**src/rtl/riscv_pkg.sv**
```systemverilog
// Shared RISC-V core definitions.
// Holds the datapath width, PC step and the fetch bundle type.
package riscv_pkg;
    localparam int XLEN = 32;
    localparam logic [XLEN-1:0] PC_STEP = 32'd4;
    localparam logic [XLEN-1:0] INSTR_NOP = 32'h0000_0013;

    typedef struct packed {
        logic [XLEN-1:0] pc;
        logic [XLEN-1:0] instr;
    } fetch_entry_t;
endpackage

```
**src/rtl/fetch_buffer.sv**
```systemverilog
// Two-entry fetch FIFO between fetch and decode.
// The head always sits in slot 0, so it stays stable under backpressure.
import riscv_pkg::*;

module fetch_buffer (
    input  logic         clk,
    input  logic         rst,
    input  logic         i_push,
    input  logic         i_pop,
    input  logic         i_flush,
    input  fetch_entry_t i_data,
    output fetch_entry_t o_head,
    output logic [1:0]   o_count
);
    fetch_entry_t r_e0;
    fetch_entry_t r_e1;
    logic [1:0]   r_count;
    logic         w_pop;

    assign w_pop = i_pop && (r_count != 2'd0);

    always_ff @(posedge clk or posedge rst) begin
        if (rst) begin
            r_e0    <= '0;
            r_e1    <= '0;
            r_count <= 2'd0;
        end else if (i_flush) begin
            r_count <= 2'd0;
        end else if (i_push && w_pop) begin
            if (r_count == 2'd2) begin
                r_e0 <= r_e1;
                r_e1 <= i_data;
            end else begin
                r_e0 <= i_data;
            end
        end else if (w_pop) begin
            r_e0    <= r_e1;
            r_count <= r_count - 2'd1;
        end else if (i_push && (r_count != 2'd2)) begin
            if (r_count == 2'd0) begin
                r_e0 <= i_data;
            end else begin
                r_e1 <= i_data;
            end
            r_count <= r_count + 2'd1;
        end
    end

    assign o_head  = r_e0;
    assign o_count = r_count;
endmodule

```
**src/rtl/fetch_unit.sv**
```systemverilog
// Instruction fetch stage: owns the PC, redirect/flush and fetch faults,
// and feeds {pc, instr} to decode through a 2-entry buffer.
import riscv_pkg::*;

module fetch_unit #(
    parameter logic [31:0] RESET_PC   = 32'h0000_0000,
    parameter int          IMEM_WORDS = 256
) (
    input  logic        clk,
    input  logic        rst,
    output logic [31:0] imem_addr,
    input  logic [31:0] imem_instr,
    input  logic        redirect_valid,
    input  logic [31:0] redirect_pc,
    output logic        out_valid,
    input  logic        out_ready,
    output logic [31:0] out_pc,
    output logic [31:0] out_instr,
    output logic        fault,
    output logic [31:0] fault_pc
);
    localparam logic [31:0] PC_LIMIT = 32'(IMEM_WORDS * 4);

    logic [31:0]  r_pc;
    logic         r_fault;
    logic [31:0]  r_fault_pc;
    logic         w_legal;
    logic         w_pop;
    logic         w_push;
    logic [1:0]   w_count;
    fetch_entry_t w_head;
    fetch_entry_t w_new;

    assign w_legal = (r_pc[1:0] == 2'b00) && (r_pc < PC_LIMIT);
    assign w_pop   = out_valid && out_ready;
    assign w_push  = !r_fault && !redirect_valid && w_legal
                   && ((w_count != 2'd2) || w_pop);
    assign w_new   = '{pc: r_pc, instr: imem_instr};

    fetch_buffer u_buf (
        .clk     (clk),
        .rst     (rst),
        .i_push  (w_push),
        .i_pop   (w_pop),
        .i_flush (redirect_valid),
        .i_data  (w_new),
        .o_head  (w_head),
        .o_count (w_count)
    );

    // Redirect wins over everything and is the only way out of a fault
    always_ff @(posedge clk or posedge rst) begin
        if (rst) begin
            r_pc       <= RESET_PC;
            r_fault    <= 1'b0;
            r_fault_pc <= '0;
        end else if (redirect_valid) begin
            r_pc    <= redirect_pc;
            r_fault <= 1'b0;
        end else begin
            if (w_push) begin
                r_pc <= r_pc + PC_STEP;
            end
            if (!r_fault && !w_legal) begin
                r_fault    <= 1'b1;
                r_fault_pc <= r_pc;
            end
        end
    end

    assign imem_addr = r_pc;
    assign out_valid = (w_count != 2'd0);
    assign out_pc    = w_head.pc;
    assign out_instr = w_head.instr;
    assign fault     = r_fault;
    assign fault_pc  = r_fault_pc;
endmodule

```
**config.mk**
```make
export PLATFORM = asap7
export DESIGN_NAME = fetch_unit
export DESIGN_NICKNAME = d
export VERILOG_FILES = /design/src/rtl/riscv_pkg.sv /design/src/rtl/fetch_buffer.sv /design/src/rtl/fetch_unit.sv
export SDC_FILE = /design/constraint.sdc
export NUM_CORES = 1
export LEC_CHECK = 0
export ABC_AREA = 0
export BUFFER_PORTS_ARGS = -buffer_cell BUFx4_ASAP7_75t_R
export CAP_MARGIN = 40
export CORE_ASPECT_RATIO = 1.75
export CORE_MARGIN = 1
export CORE_UTILIZATION = 50
export CORNER = WC
export DETAILED_ROUTE_END_ITERATION = 10
export PLACE_DENSITY = 0.77
export SLEW_MARGIN = 10
export SYNTH_ARGS = -nofsm -noshare
export SYNTH_HDL_FRONTEND = slang
export SYNTH_SLANG_ARGS = --single-unit
```
**constraint.sdc**
```tcl
# times in ps, capacitances in fF
create_clock -name clk -period 1200 [get_ports clk]
set_input_delay 180 -clock clk [delete_from_list [all_inputs] [get_ports clk]]
set_output_delay 180 -clock clk [all_outputs]
set_load 5 [all_outputs]
```
==> results of run 1 <==
[flip-flops by register name, indices dropped and copies added, names as in the netlist]
name	count
u_buf.r_e1	64
u_buf.o_count	2
fault	1
imem_addr	32
fault_pc	32
u_buf.o_head	64
[through the flow]
step / instance area [sq um] / setup WS, ps / utilization (%) / std cells
5_1_grt: 187 / 247 / 63.0 / 1595
3_5_place_dp: 179 / 296 / 60.3 / 1558
2_1_floorplan: 160 / 79.1 / - / 1270
6_report: 187 / 274 / 63.0 / 1595
4_1_cts: 186 / 288 / 62.7 / 1589
3_3_place_gp: 179 / 310 / 60.3 / 1558
[power by group through the flow]
stage | combinational (mW) | sequential, mW | clock, mW
finish | 0.0775 | 0.128 | 0.150
global route | 0.0806 | 0.128 | 0.156
CTS | 0.0778 | 0.128 | 0.151
detailed placement | 0.0775 | 0.130 | 0
global placement | 0.0770 | 0.130 | 0
floorplan | 0.0513 | 0.129 | 0
[cells by family (layout without fill, tap and decap cells)]
family / count (synthesis) / after routing / synth area share, %
compound gates: 387 / 387 / 28.2
buf+inv: 287 / 444 / 10.5
simple gates: 205 / 205 / 12.3
flops: 195 / 195 / 48.9
other cells: 1 / 195 / 0.0289
xor+xnor: 1 / 1 / 0.116
[path summary, 6_finish.rpt]
check                                    to             start
max reg2reg                  u_buf.r_e1[31]  u_buf.o_count[1]
min                        u_buf.o_head[57]  u_buf.o_head[57]
min in group asynchronous       fault_pc[3]               rst
max                          u_buf.r_e1[31]  u_buf.o_count[1]
min reg2reg                u_buf.o_head[57]  u_buf.o_head[57]
max in group asynchronous  u_buf.o_head[16]               rst
[area by class of cell]
type	count	area, sq um
Fill cell	1546	110
Clock buffer	25	6.49
Timing Repair Buffer	221	22.4
Tap cell	168	4.90
Tie cell	195	8.53
Clock inverter	6	0.510
Sequential cell	195	73.9
Multi-Input combinational cell	593	61.4
Inverter	192	8.53
[placed cells by master (no fill, tap or decap), types with 34 or more instances in the layout]
cell type | netlist | layout
TIEHIx1_ASAP7_75t_R | 1 | 195
NAND2x1_ASAP7_75t_R | 47 | 47
DFFASRHQNx1_ASAP7_75t_R | 195 | 195
AND3x1_ASAP7_75t_R | 34 | 34
OA21x2_ASAP7_75t_R | 91 | 91
AO21x1_ASAP7_75t_R | 119 | 117
AO32x1_ASAP7_75t_R | 84 | 84
OA22x2_ASAP7_75t_R | 39 | 39
INVx1_ASAP7_75t_R | 191 | 188
BUFx4_ASAP7_75t_R | 0 | 197
[layer usage]
metal / up-vias / GRT usage, % / wire length (um)
M1: 4200 / - / -
M2: 6612 / 26.1 / 1230
M3: 952 / 26.3 / 2000
M4: 109 / 3.55 / 481
M5: 0 / 2.96 / 97
M6: 0 / 0 / 0
M7: - / 0 / 0
[synthesized netlist by cell type, types with 2 or more instances]
master / number
DFFASRHQNx1_ASAP7_75t_R: 195
INVx1_ASAP7_75t_R: 191
AO21x1_ASAP7_75t_R: 119
OA21x2_ASAP7_75t_R: 91
AO32x1_ASAP7_75t_R: 84
BUFx2_ASAP7_75t_R: 77
NAND2x1_ASAP7_75t_R: 47
OA22x2_ASAP7_75t_R: 39
AND3x1_ASAP7_75t_R: 34
OR3x1_ASAP7_75t_R: 33
AND2x2_ASAP7_75t_R: 32
NOR2x1_ASAP7_75t_R: 31
AO22x1_ASAP7_75t_R: 19
OAI22x1_ASAP7_75t_R: 15
BUFx3_ASAP7_75t_R: 13
AND4x1_ASAP7_75t_R: 10
AOI21x1_ASAP7_75t_R: 9
OR4x1_ASAP7_75t_R: 7
AND5x1_ASAP7_75t_R: 5
OA211x2_ASAP7_75t_R: 4
BUFx4f_ASAP7_75t_R: 3
OR5x1_ASAP7_75t_R: 3
AND2x4_ASAP7_75t_R: 2
AO31x2_ASAP7_75t_R: 2
BUFx6f_ASAP7_75t_R: 2
[critical path, stage by stage, from the launching register on]
cell and delay [ps]:
DFFASRHQNx1_ASAP7_75t_R 79, BUFx2_ASAP7_75t_R 95, INVx3_ASAP7_75t_R 125, AND2x2_ASAP7_75t_R 72
AO21x2_ASAP7_75t_R 116, NAND2x1_ASAP7_75t_R 170, BUFx2_ASAP7_75t_R 142, OA21x2_ASAP7_75t_R 66
==> results.txt, run 1 <==
- Max-cap violations in this run came to 0.
- Setup total negative slack on the finished layout was measured at 0 ps.
- The longest clock path from root to sink contains 2 buffers.
* Aggregate global-route resource usage: 12.1%
- Routability-driven placement finished with a final weighted congestion of 0.561.
- Detailed-route wire length per cell: 2.39 um
- Final critical path time including I/O delays and setup: 926 ps
- Area leader, netlist: DFFASRHQNx1_ASAP7_75t_R
- Register-to-register setup slack: 274 ps
- Fin. max-slew vios: 0
- Once the clock tree was built, the resizer swapped 0 gates to a different size.
- Proportion of power drawn by flip-flops and latches: 35.9%
- Port buffering added 197 buffers.
* Number of distinct library cells after synthesis: 34
- After clock tree synthesis, the setup repair step added 0 buffers.
- I/O pin count: 198
- In the synthesized netlist the async set-or-reset flop fraction comes to 100%.
- Summing over every cut layer, the via total after detailed routing is 11.9k.
* Wire length of the first global-routing pass: 5780 um
- For this configuration, the core starts out at a cell density of 51.0%.
- Of all nets on the critical path, the largest fanout is 52.
- Level count of the clock H-tree: 4
* Remaining global-route overflow: 0
- Among all flip-flop cells after synthesis, the most frequent one is DFFASRHQNx1_ASAP7_75t_R.
- Number of CTS-inserted buffers: 17
- STA puts the critical path data required time at 1280 ps.
- Hold WC Path Type: register to register
* Startpoint kind of the worst setup timing path: register
- Power Total: 0.355 mW
- Worst slew pin tran: 284 ps
* Root cell of the clock tree: BUFx8_ASAP7_75t_R
* Post-CTS Hold Buffers: 0
- Peak clock frequency supported by timing: 1080 MHz
- TritonRoute pass-1 iters: 4
* Total Nets Final: 1483
* Clk slew on worst S/H paths: 21 ps
- In the routed layout, each cell is associated on average with a via count of 7.44.
* Part of the power in the clock network: 42.3%
- Measured along the x axis, the die boundary spans 15.1 um.
* Post-synth design cell area: 151 sq um
- Share of total power in combinational logic: 21.8%
- Register-to-Register Path Depth: 7
* Flip-flop and latch count after synthesis: 195
- Across all hold checks on the routed design, the worst slack comes to 82.4 ps.
- STA classifies the critical path endpoint as a register.
- Maximum number of pins on one net before global-route repair: 59
* Leakage power total: 1990 nW
- Proportion of layout cells with a drive suffix above 1: 30.2%
- Wires add up to 3810 um.
* Number of routed nets with antenna violations: 0
* Setup repair after global routing missed its margin: no
* Outcome: complete, no violations
- Of the total power, the share spent switching nets is 30.4%.
- Post-Syn Instances: 1076
* Power density relative to cell area: 1900 mW/mm^2
- TritonCTS built the clock tree.
- Data on the critical path arrives at its endpoint at 1006 ps.
* Number of global-route vias before repair: 10.6k
- Chip Height: 25.0 um
* Placed wire-length estimate after detailed placement: 2570 um
* Fin crit share: 77.1%
- Overall die area: 379 sq um
- The clock reaches the later pin of the worst-skew pair after 118 ps.
- Averaged over all synthesized cells, the footprint is 0.141 sq um.
- Summed over all nets, the switching power comes to 0.108 mW.
- Count of antenna diodes in the layout: 0
- Type of the worst setup path: register to register
- For this run, the register share of the synthesized area comes to 48.9%.
- For this run, design rule violations remaining after detail routing come to 0.
* Slew headroom: 11.3%
- Setup violations remaining at the end of the flow were counted as 0.
- The clock arrives with 11.3 ps of skew.
- Post-synth top area share: 48.9%
- The number of hold violations in the final report is 0.
* Core Footprint: 296 sq um
- Number of rows created at floorplan: 84
- Cell internal power was estimated by the tool at 0.245 mW.
- Counting every sink on the clock net gives 195.
- Ranking of synthesized cells by area: DFFASRHQNx1_ASAP7_75t_R, AO21x1_ASAP7_75t_R, AO32x1_ASAP7_75t_R
* Area overhead of the layout relative to synthesis: 23.5%
* DRT iter0 DRCs: 242
- Max rail drop VDD: 1.09 mV
- Along the worst hold path, the cell count comes to 1.
- Number of warnings issued by yosys: 1
(Power assumes the default switching activity.)
==> run 2, diff against run 1 <==
PLACE_DENSITY = 0.8   (was 0.77)
clock period = 800 ps   (was 1200 ps; I/O delays follow)
==> run 2 against run 1 <==
  * Final cell count increased by 0.25%
  * Die area unchanged
  * Via count increased by 0.61%
  * Count of clock-buffer cells in the layout decreased by 7
==> results.txt, run 2 (synthesis gave the netlist of run 1 again) <==
- Via density per instance: 7.47
* Total Nets Final: 1486
* Overall die area: 379 sq um
* Maximum clock skew at final layout: 10.7 ps
- The count of buffers added on input and output ports is 197.
* Clk slew on worst S/H paths: 21 ps
- Number of hold violations in the final report: 0
- TritonCTS built the clock tree.
- The tool flagged a number of max-cap violations equal to 0.
- After clock tree synthesis, the flow added hold-fix buffers numbering 0.
* Fin crit share: 82.4%
- Setup repair after global routing missed its margin: no
- The critical path is of the register to register type.
- Wire length of the first global-routing pass: 5860 um
* DRT iter0 DRCs: 273
- Via total after detailed routing: 11.9k
- Top fanout value on the critical path: 35
- At the pin with the least slew margin, the transition time is 267 ps.
- The core region is 296 sq um.
- Final critical path time including I/O delays and setup: 659 ps
- The number of antenna diodes in the final layout is 0.
- Aggregate global-route resource usage: 12.3%
- The largest single stage delay on the critical path is 154 ps.
- Measured against its own limit, the worst slew margin works out to 16.7%.
- Traced cell by cell, the critical path runs through INVx3, AND2x2, AO21x2, NAND2x1, BUFx2, OA21x2.
- Leaving out fill and tap cells, the most frequent cells in the layout are BUFx4_ASAP7_75t_R, DFFASRHQNx1_ASAP7_75t_R, TIEHIx1_ASAP7_75t_R.
* Post-Route Utilization: 63.1%
- Initial core utilization: 51.0%
- In this run the core area contains 84 standard-cell rows.
- Worst-skew pair later-pin latency: 118 ps
- Startpoint kind of the worst setup timing path: register
* Setup_tns: 0 ps
- The first detailed-routing pass ran for 4 iterations.
- In this run the horizontal extent of the chip is 15.1 um.
- Outcome: complete, no violations
- After global routing the overflow that remains totals 0.
* Detailed-route wire length per cell: 2.39 um
- Level count of the clock H-tree: 4
- Leakage power total: 1980 nW
- Final cell count without fillers: 1599
* Worst Setup Slack, final: 141 ps
* Number of global-route vias before repair: 10.8k
* Most frequent standard cell in the layout excluding fill and tap cells: BUFx4_ASAP7_75t_R
* Number of buffers added for setup after CTS: 0
- Cells with a size suffix above 1 make up 30.4% of the layout.
- Entering global routing, the biggest net connects 79 pins.
* Root cell of the clock tree: BUFx8_ASAP7_75t_R
- DRT Wirelength: 3820 um
- Max rail drop VDD: 1.53 mV
- Post-CTS repair changed the size of 0 cells.
* Count of clock tree sinks: 195
* Area overhead of the layout relative to synthesis: 23.7%
* I/O pin count: 198
- Crit path capture type: register
- Counting the buffers created by CTS gives 17.
- Once detailed placement completed, the half-perimeter wirelength came to 2640 um.
* Slowest cell on the critical path: DFFASRHQNx1_ASAP7_75t_R
- Number of routed nets with antenna violations: 0
- Dpl ws: 156 ps
- Fin. max-slew vios: 0
- The worst hold path belongs to the class input pin to async pin.
- The completed layout was analyzed and its total power is 0.524 mW.
- Data arrival time of the worst path: 739 ps
* Final setup fails: 0
- Counting along the longest clock path gives a buffer depth of 2.
- Placed Cells incl. Taps: 1565
* Chip Height: 25.0 um
- Power density relative to cell area: 2800 mW/mm^2
* Weighted congestion at the end of routability-driven global placement: 0.569
* Peak clock frequency supported by timing: 1520 MHz
* Worst EP required: 879 ps
* Count of unresolved DRC violations after routing: 0
run 2: metrics by stage:
step	instance area [sq um]	hold slack, ps
4_1_cts	187	40.2
3_5_place_dp	180	85.0
2_1_floorplan	160	79.6
5_1_grt	187	36.4
3_3_place_gp	180	83.4
6_report	187	42.4
run 2: final timing paths:
path                                       start               end  slack [ps]  cells past startpoint
worst max register to register  u_buf.o_count[1]     u_buf.r_e1[6]         141                      6
worst min-delay path                         rst      fault_pc[22]          42                      2
worst min register to register  u_buf.o_head[53]  u_buf.o_head[53]          85                      1
min in group clk                 redirect_pc[20]     imem_addr[20]          43                      2
max in group asynchronous                    rst  u_buf.o_head[43]         524                      3
worst max-delay path            u_buf.o_count[1]     u_buf.r_e1[6]         141                      6
run 2: worst max-delay path: cells and delay by family (launching register included):
family	cells	cell delay [ps]
AOI/OAI and AO/OA	2	142
buffers and inverters	2	210
DFF	1	154
and+or+nand+nor	2	106
run 2: metal layers:
layer  track usage [%]  vias up  routed length, um
M7                   0        -                  0
M6                   0        0                  0
M5                3.05        2                112
M4                4.10      112                529
M3                25.9     1050               1960
M2                27.0     6575               1220
M1                   -     4207                  -
run 2: layout make-up:
class                           instances  area [sq um]
Inverter                              192          8.56
Tie cell                              195          8.53
Clock inverter                         14          1.69
Fill cell                            1583           109
Sequential cell                       195          73.9
Clock buffer                           18          5.38
Timing Repair Buffer                  224          22.6
Multi-Input combinational cell        593          61.4
Tap cell                              168          4.90
run 2: power by group:
group / leakage, nW / internal (mW) / switching [mW] / total, mW
sequential: 445 / 0.181 / 0.00976 / 0.192
clock: 138 / 0.120 / 0.0965 / 0.217
combinational: 1400 / 0.0502 / 0.0635 / 0.115
==> run 3, diff against run 2 <==
ABC_AREA = 1   (was 0)
PLACE_DENSITY = 0.76   (was 0.8)
clock period = 664 ps   (was 800 ps; I/O delays follow)
==> run 3 against run 2 <==
  * Largest power group is now combinational cells
  * Die area grew 23%
  * Worst setup slack worse by 46 ps
  * Clock skew increased by 3.2 ps
  * Sequential power increased by 73%
  * Register-to-register slack lost 46 ps
  * Non-clock buffer count grew 4
  * Critical path type unchanged
==> results.txt, run 3 <==
- The flow ran to the end, and the final reports show no timing, DRC or antenna violations.
* Count of unresolved DRC violations after routing: 0
* Most common cell in the netlist: INVx1_ASAP7_75t_R
* Number of global-route vias before repair: 12.6k
* Worst EP required: 744 ps
- In the synthesized netlist the async set-or-reset flop fraction comes to 100%.
- Number of buffers added for setup after CTS: 0
* Commonest cells after routing, fill and taps aside: INVx1_ASAP7_75t_R, AOI21x1_ASAP7_75t_R, BUFx4_ASAP7_75t_R
* Number of CTS-inserted buffers: 17
- Peak clock frequency supported by timing: 1760 MHz
- For the final routed database, the setup TNS stands at 0 ps.
- Number of I/O port buffers: 197
* Level count of the clock H-tree: 4
- The largest total area in the synthesized netlist belongs to DFFASRHQNx1_ASAP7_75t_R.
* Leakage power total: 2090 nW
- Number of routed nets with antenna violations: 0
* Maximum clock skew at final layout: 13.9 ps
- Clock-pin slew was measured on the worst setup and hold paths at 21 ps.
- DRT iter0 DRCs: 214
* Placed Cells incl. Taps: 1942
- The worst path uses 85.8% of the clock period.
- Via density per instance: 6.74
* Data arrival time of the worst path: 650 ps
- Ranking of synthesized cells by area: DFFASRHQNx1_ASAP7_75t_R, AOI21x1_ASAP7_75t_R, OA21x2_ASAP7_75t_R
* DRT Wirelength: 4160 um
- Synthesized area per cell: 0.133 sq um
- Remaining global-route overflow: 0
* Via total after detailed routing: 13.3k
* Initial core utilization: 50.5%
- The number of hold violations in the final report was 0.
- Entering global routing, the biggest net connects 89 pins.
- In the final layout, the share of cells above drive strength 1 is 24.4%.
- The design draws 1.09 mW.
* Type of the worst setup path: register to register
- Worst slew pin tran: 300 ps
* Most frequent standard cell in the layout excluding fill and tap cells: INVx1_ASAP7_75t_R
* Startpoint kind of the worst setup timing path: register
- Post-Syn Instances: 1439
- In this run the deepest clock path goes through 2 buffers.
- The clock net in this run drives a total of 195 sinks.
- After synthesis, the largest area contributor takes up 38.7% of total cell area.
- Area overhead of the layout relative to synthesis: 18.3%
- After clock tree synthesis, the repair step resized 0 gates.
* Power density relative to cell area: 4850 mW/mm^2
* Final cell count without fillers: 1973
* Count of max-cap constraint violations: 0
- Core Footprint: 378 sq um
- I/O pin count: 198
- Setup violations remaining at the end of the flow were counted as 0.
- The smallest clock period supported by the final layout is computed as 569 ps.
* Overall die area: 467 sq um
- Count of antenna diodes in the layout: 0
* TritonRoute pass-1 iters: 4
- Fillers: 2063
* Fraction of the yosys area taken by sequential cells: 38.7%
- The final-report max-slew violation count is 0.
- The number of different library cells used by synthesis comes to 30.
- Detailed placement finished with a half-perimeter wire length of 2930 um.
- Total Nets Final: 1839
* Root cell of the clock tree: BUFx8_ASAP7_75t_R
- The path class of the tightest hold or removal check is input pin to register.
- Setup repair after global routing missed its margin: no
- Measured along the x axis, the die boundary spans 16.8 um.
- Clock tree from TritonCTS: built
* Primary FF master, synth: DFFASRHQNx1_ASAP7_75t_R
- Crit path capture type: register
- Chip Height: 27.8 um
* Top fanout value on the critical path: 87
- For this design, the CTS-stage hold fixing added 0 buffers.
- Weighted congestion at the end of routability-driven global placement: 0.572
* Slew headroom: 6.26%
* Flip-flop and latch count after synthesis: 195
- Sorting the synthesized cells by how often they occur yields INVx1_ASAP7_75t_R, AOI21x1_ASAP7_75t_R, DFFASRHQNx1_ASAP7_75t_R, NAND2x1_ASAP7_75t_R, NOR2x1_ASAP7_75t_R.
- The initialized floorplan defines 95 standard-cell rows.
* Wire length of the first global-routing pass: 6530 um
- For this run, the number of Yosys warnings is 1.
- VDD sags by at most 2.05 mV.
- After synthesis the cells add up to 191 sq um.
- Worst-skew pair later-pin latency: 121 ps
- Dividing the detail-routed wire length by the instance count gives 2.11 um.
- Aggregate global-route resource usage: 11.0%
==> run 3: changes by cell type in the layout (fill, tap and decap cells not counted), sizes merged, moves of 32 or more <==
cell   delta
AO32     -84
OA21     +51
NOR3     +66
AO21     -55
AOI21   +191
INV      +36
NAND2   +102
NOR2    +116
OA22     -39
OR3      -32
OAI21    +91
==> run 3: stage by stage <==
stage | setup slack (ps) | area (sq um) | hold WS (ps) | util [%]
global route | 82.1 | 226 | 17.3 | 59.7
floorplan | 108 | 199 | 83.7 | -
global placement | 111 | 218 | 85.3 | 57.8
CTS | 102 | 226 | 17.3 | 59.7
detailed placement | 108 | 218 | 87.0 | 57.8
finish | 94.5 | 226 | 20.4 | 59.7
==> run 3: worst paths after layout <==
kind | startpoint | slack [ps] | depth (start not counted) | endpoint
max | u_buf.o_count[0] | 95 | 8 | u_buf.o_head[8]
min in group asynchronous | rst | 30 | 2 | u_buf.o_head[11]
max reg2reg | u_buf.o_count[0] | 95 | 8 | u_buf.o_head[8]
min reg2reg | imem_addr[9] | 86 | 1 | u_buf.r_e1[41]
max in group asynchronous | rst | 401 | 3 | fault_pc[2]
min | redirect_pc[22] | 20 | 3 | imem_addr[22]
==> run 3: cells by family after synthesis <==
kind of cell	synth area share [%]
AO/OA/AOI/OAI	29.4
XOR/XNOR	0.336
buffers and inverters	10.6
flip-flops	38.7
other	0.0229
AND/OR/NAND/NOR	21.0
==> run 3: area by class of cell <==
| cell class | instances | area (sq um) | share of cell area (%) |
|---|---|---|---|
| tie cells | 195 | 8.53 | 3.78 |
| multi-input cells | 904 | 96.7 | 42.8 |
| repair buffers | 228 | 23.3 | 10.3 |
| flip-flops and latches | 195 | 73.9 | 32.7 |
| clock inverters | 13 | 1.84 | 0.813 |
| inverters | 230 | 10.5 | 4.64 |
| clock buffers | 18 | 5.51 | 2.44 |
| well taps | 190 | 5.54 | 2.45 |
==> run 3: worst max-delay path, cell delays in order (launching register included) <==
cell	delay, ps
DFFASRHQNx1_ASAP7_75t_R	128
NAND2x2_ASAP7_75t_R	41
NAND2x2_ASAP7_75t_R	56
BUFx6f_ASAP7_75t_R	104
NAND2x1_ASAP7_75t_R	31
OA21x2_ASAP7_75t_R	40
AOI21x1_ASAP7_75t_R	23
NOR2x1_ASAP7_75t_R	26
AOI21x1_ASAP7_75t_R	20
==> run 3: report_power, final <==
part	total [mW]	leakage (nW)	internal, mW	switching (mW)
Clock	0.264	141	0.148	0.115
Combinational	0.498	1480	0.192	0.305
Sequential	0.333	472	0.306	0.0265
==> run 3: metal layers <==
layer | global-route usage [%] | share of wire [%] | wire (um)
M7 | 0 | 0 | 0
M6 | 0 | 0 | 0
M5 | 2.62 | 3.1 | 130
M4 | 2.87 | 9.8 | 407
M3 | 24.9 | 54 | 2260
M2 | 22.7 | 33 | 1360
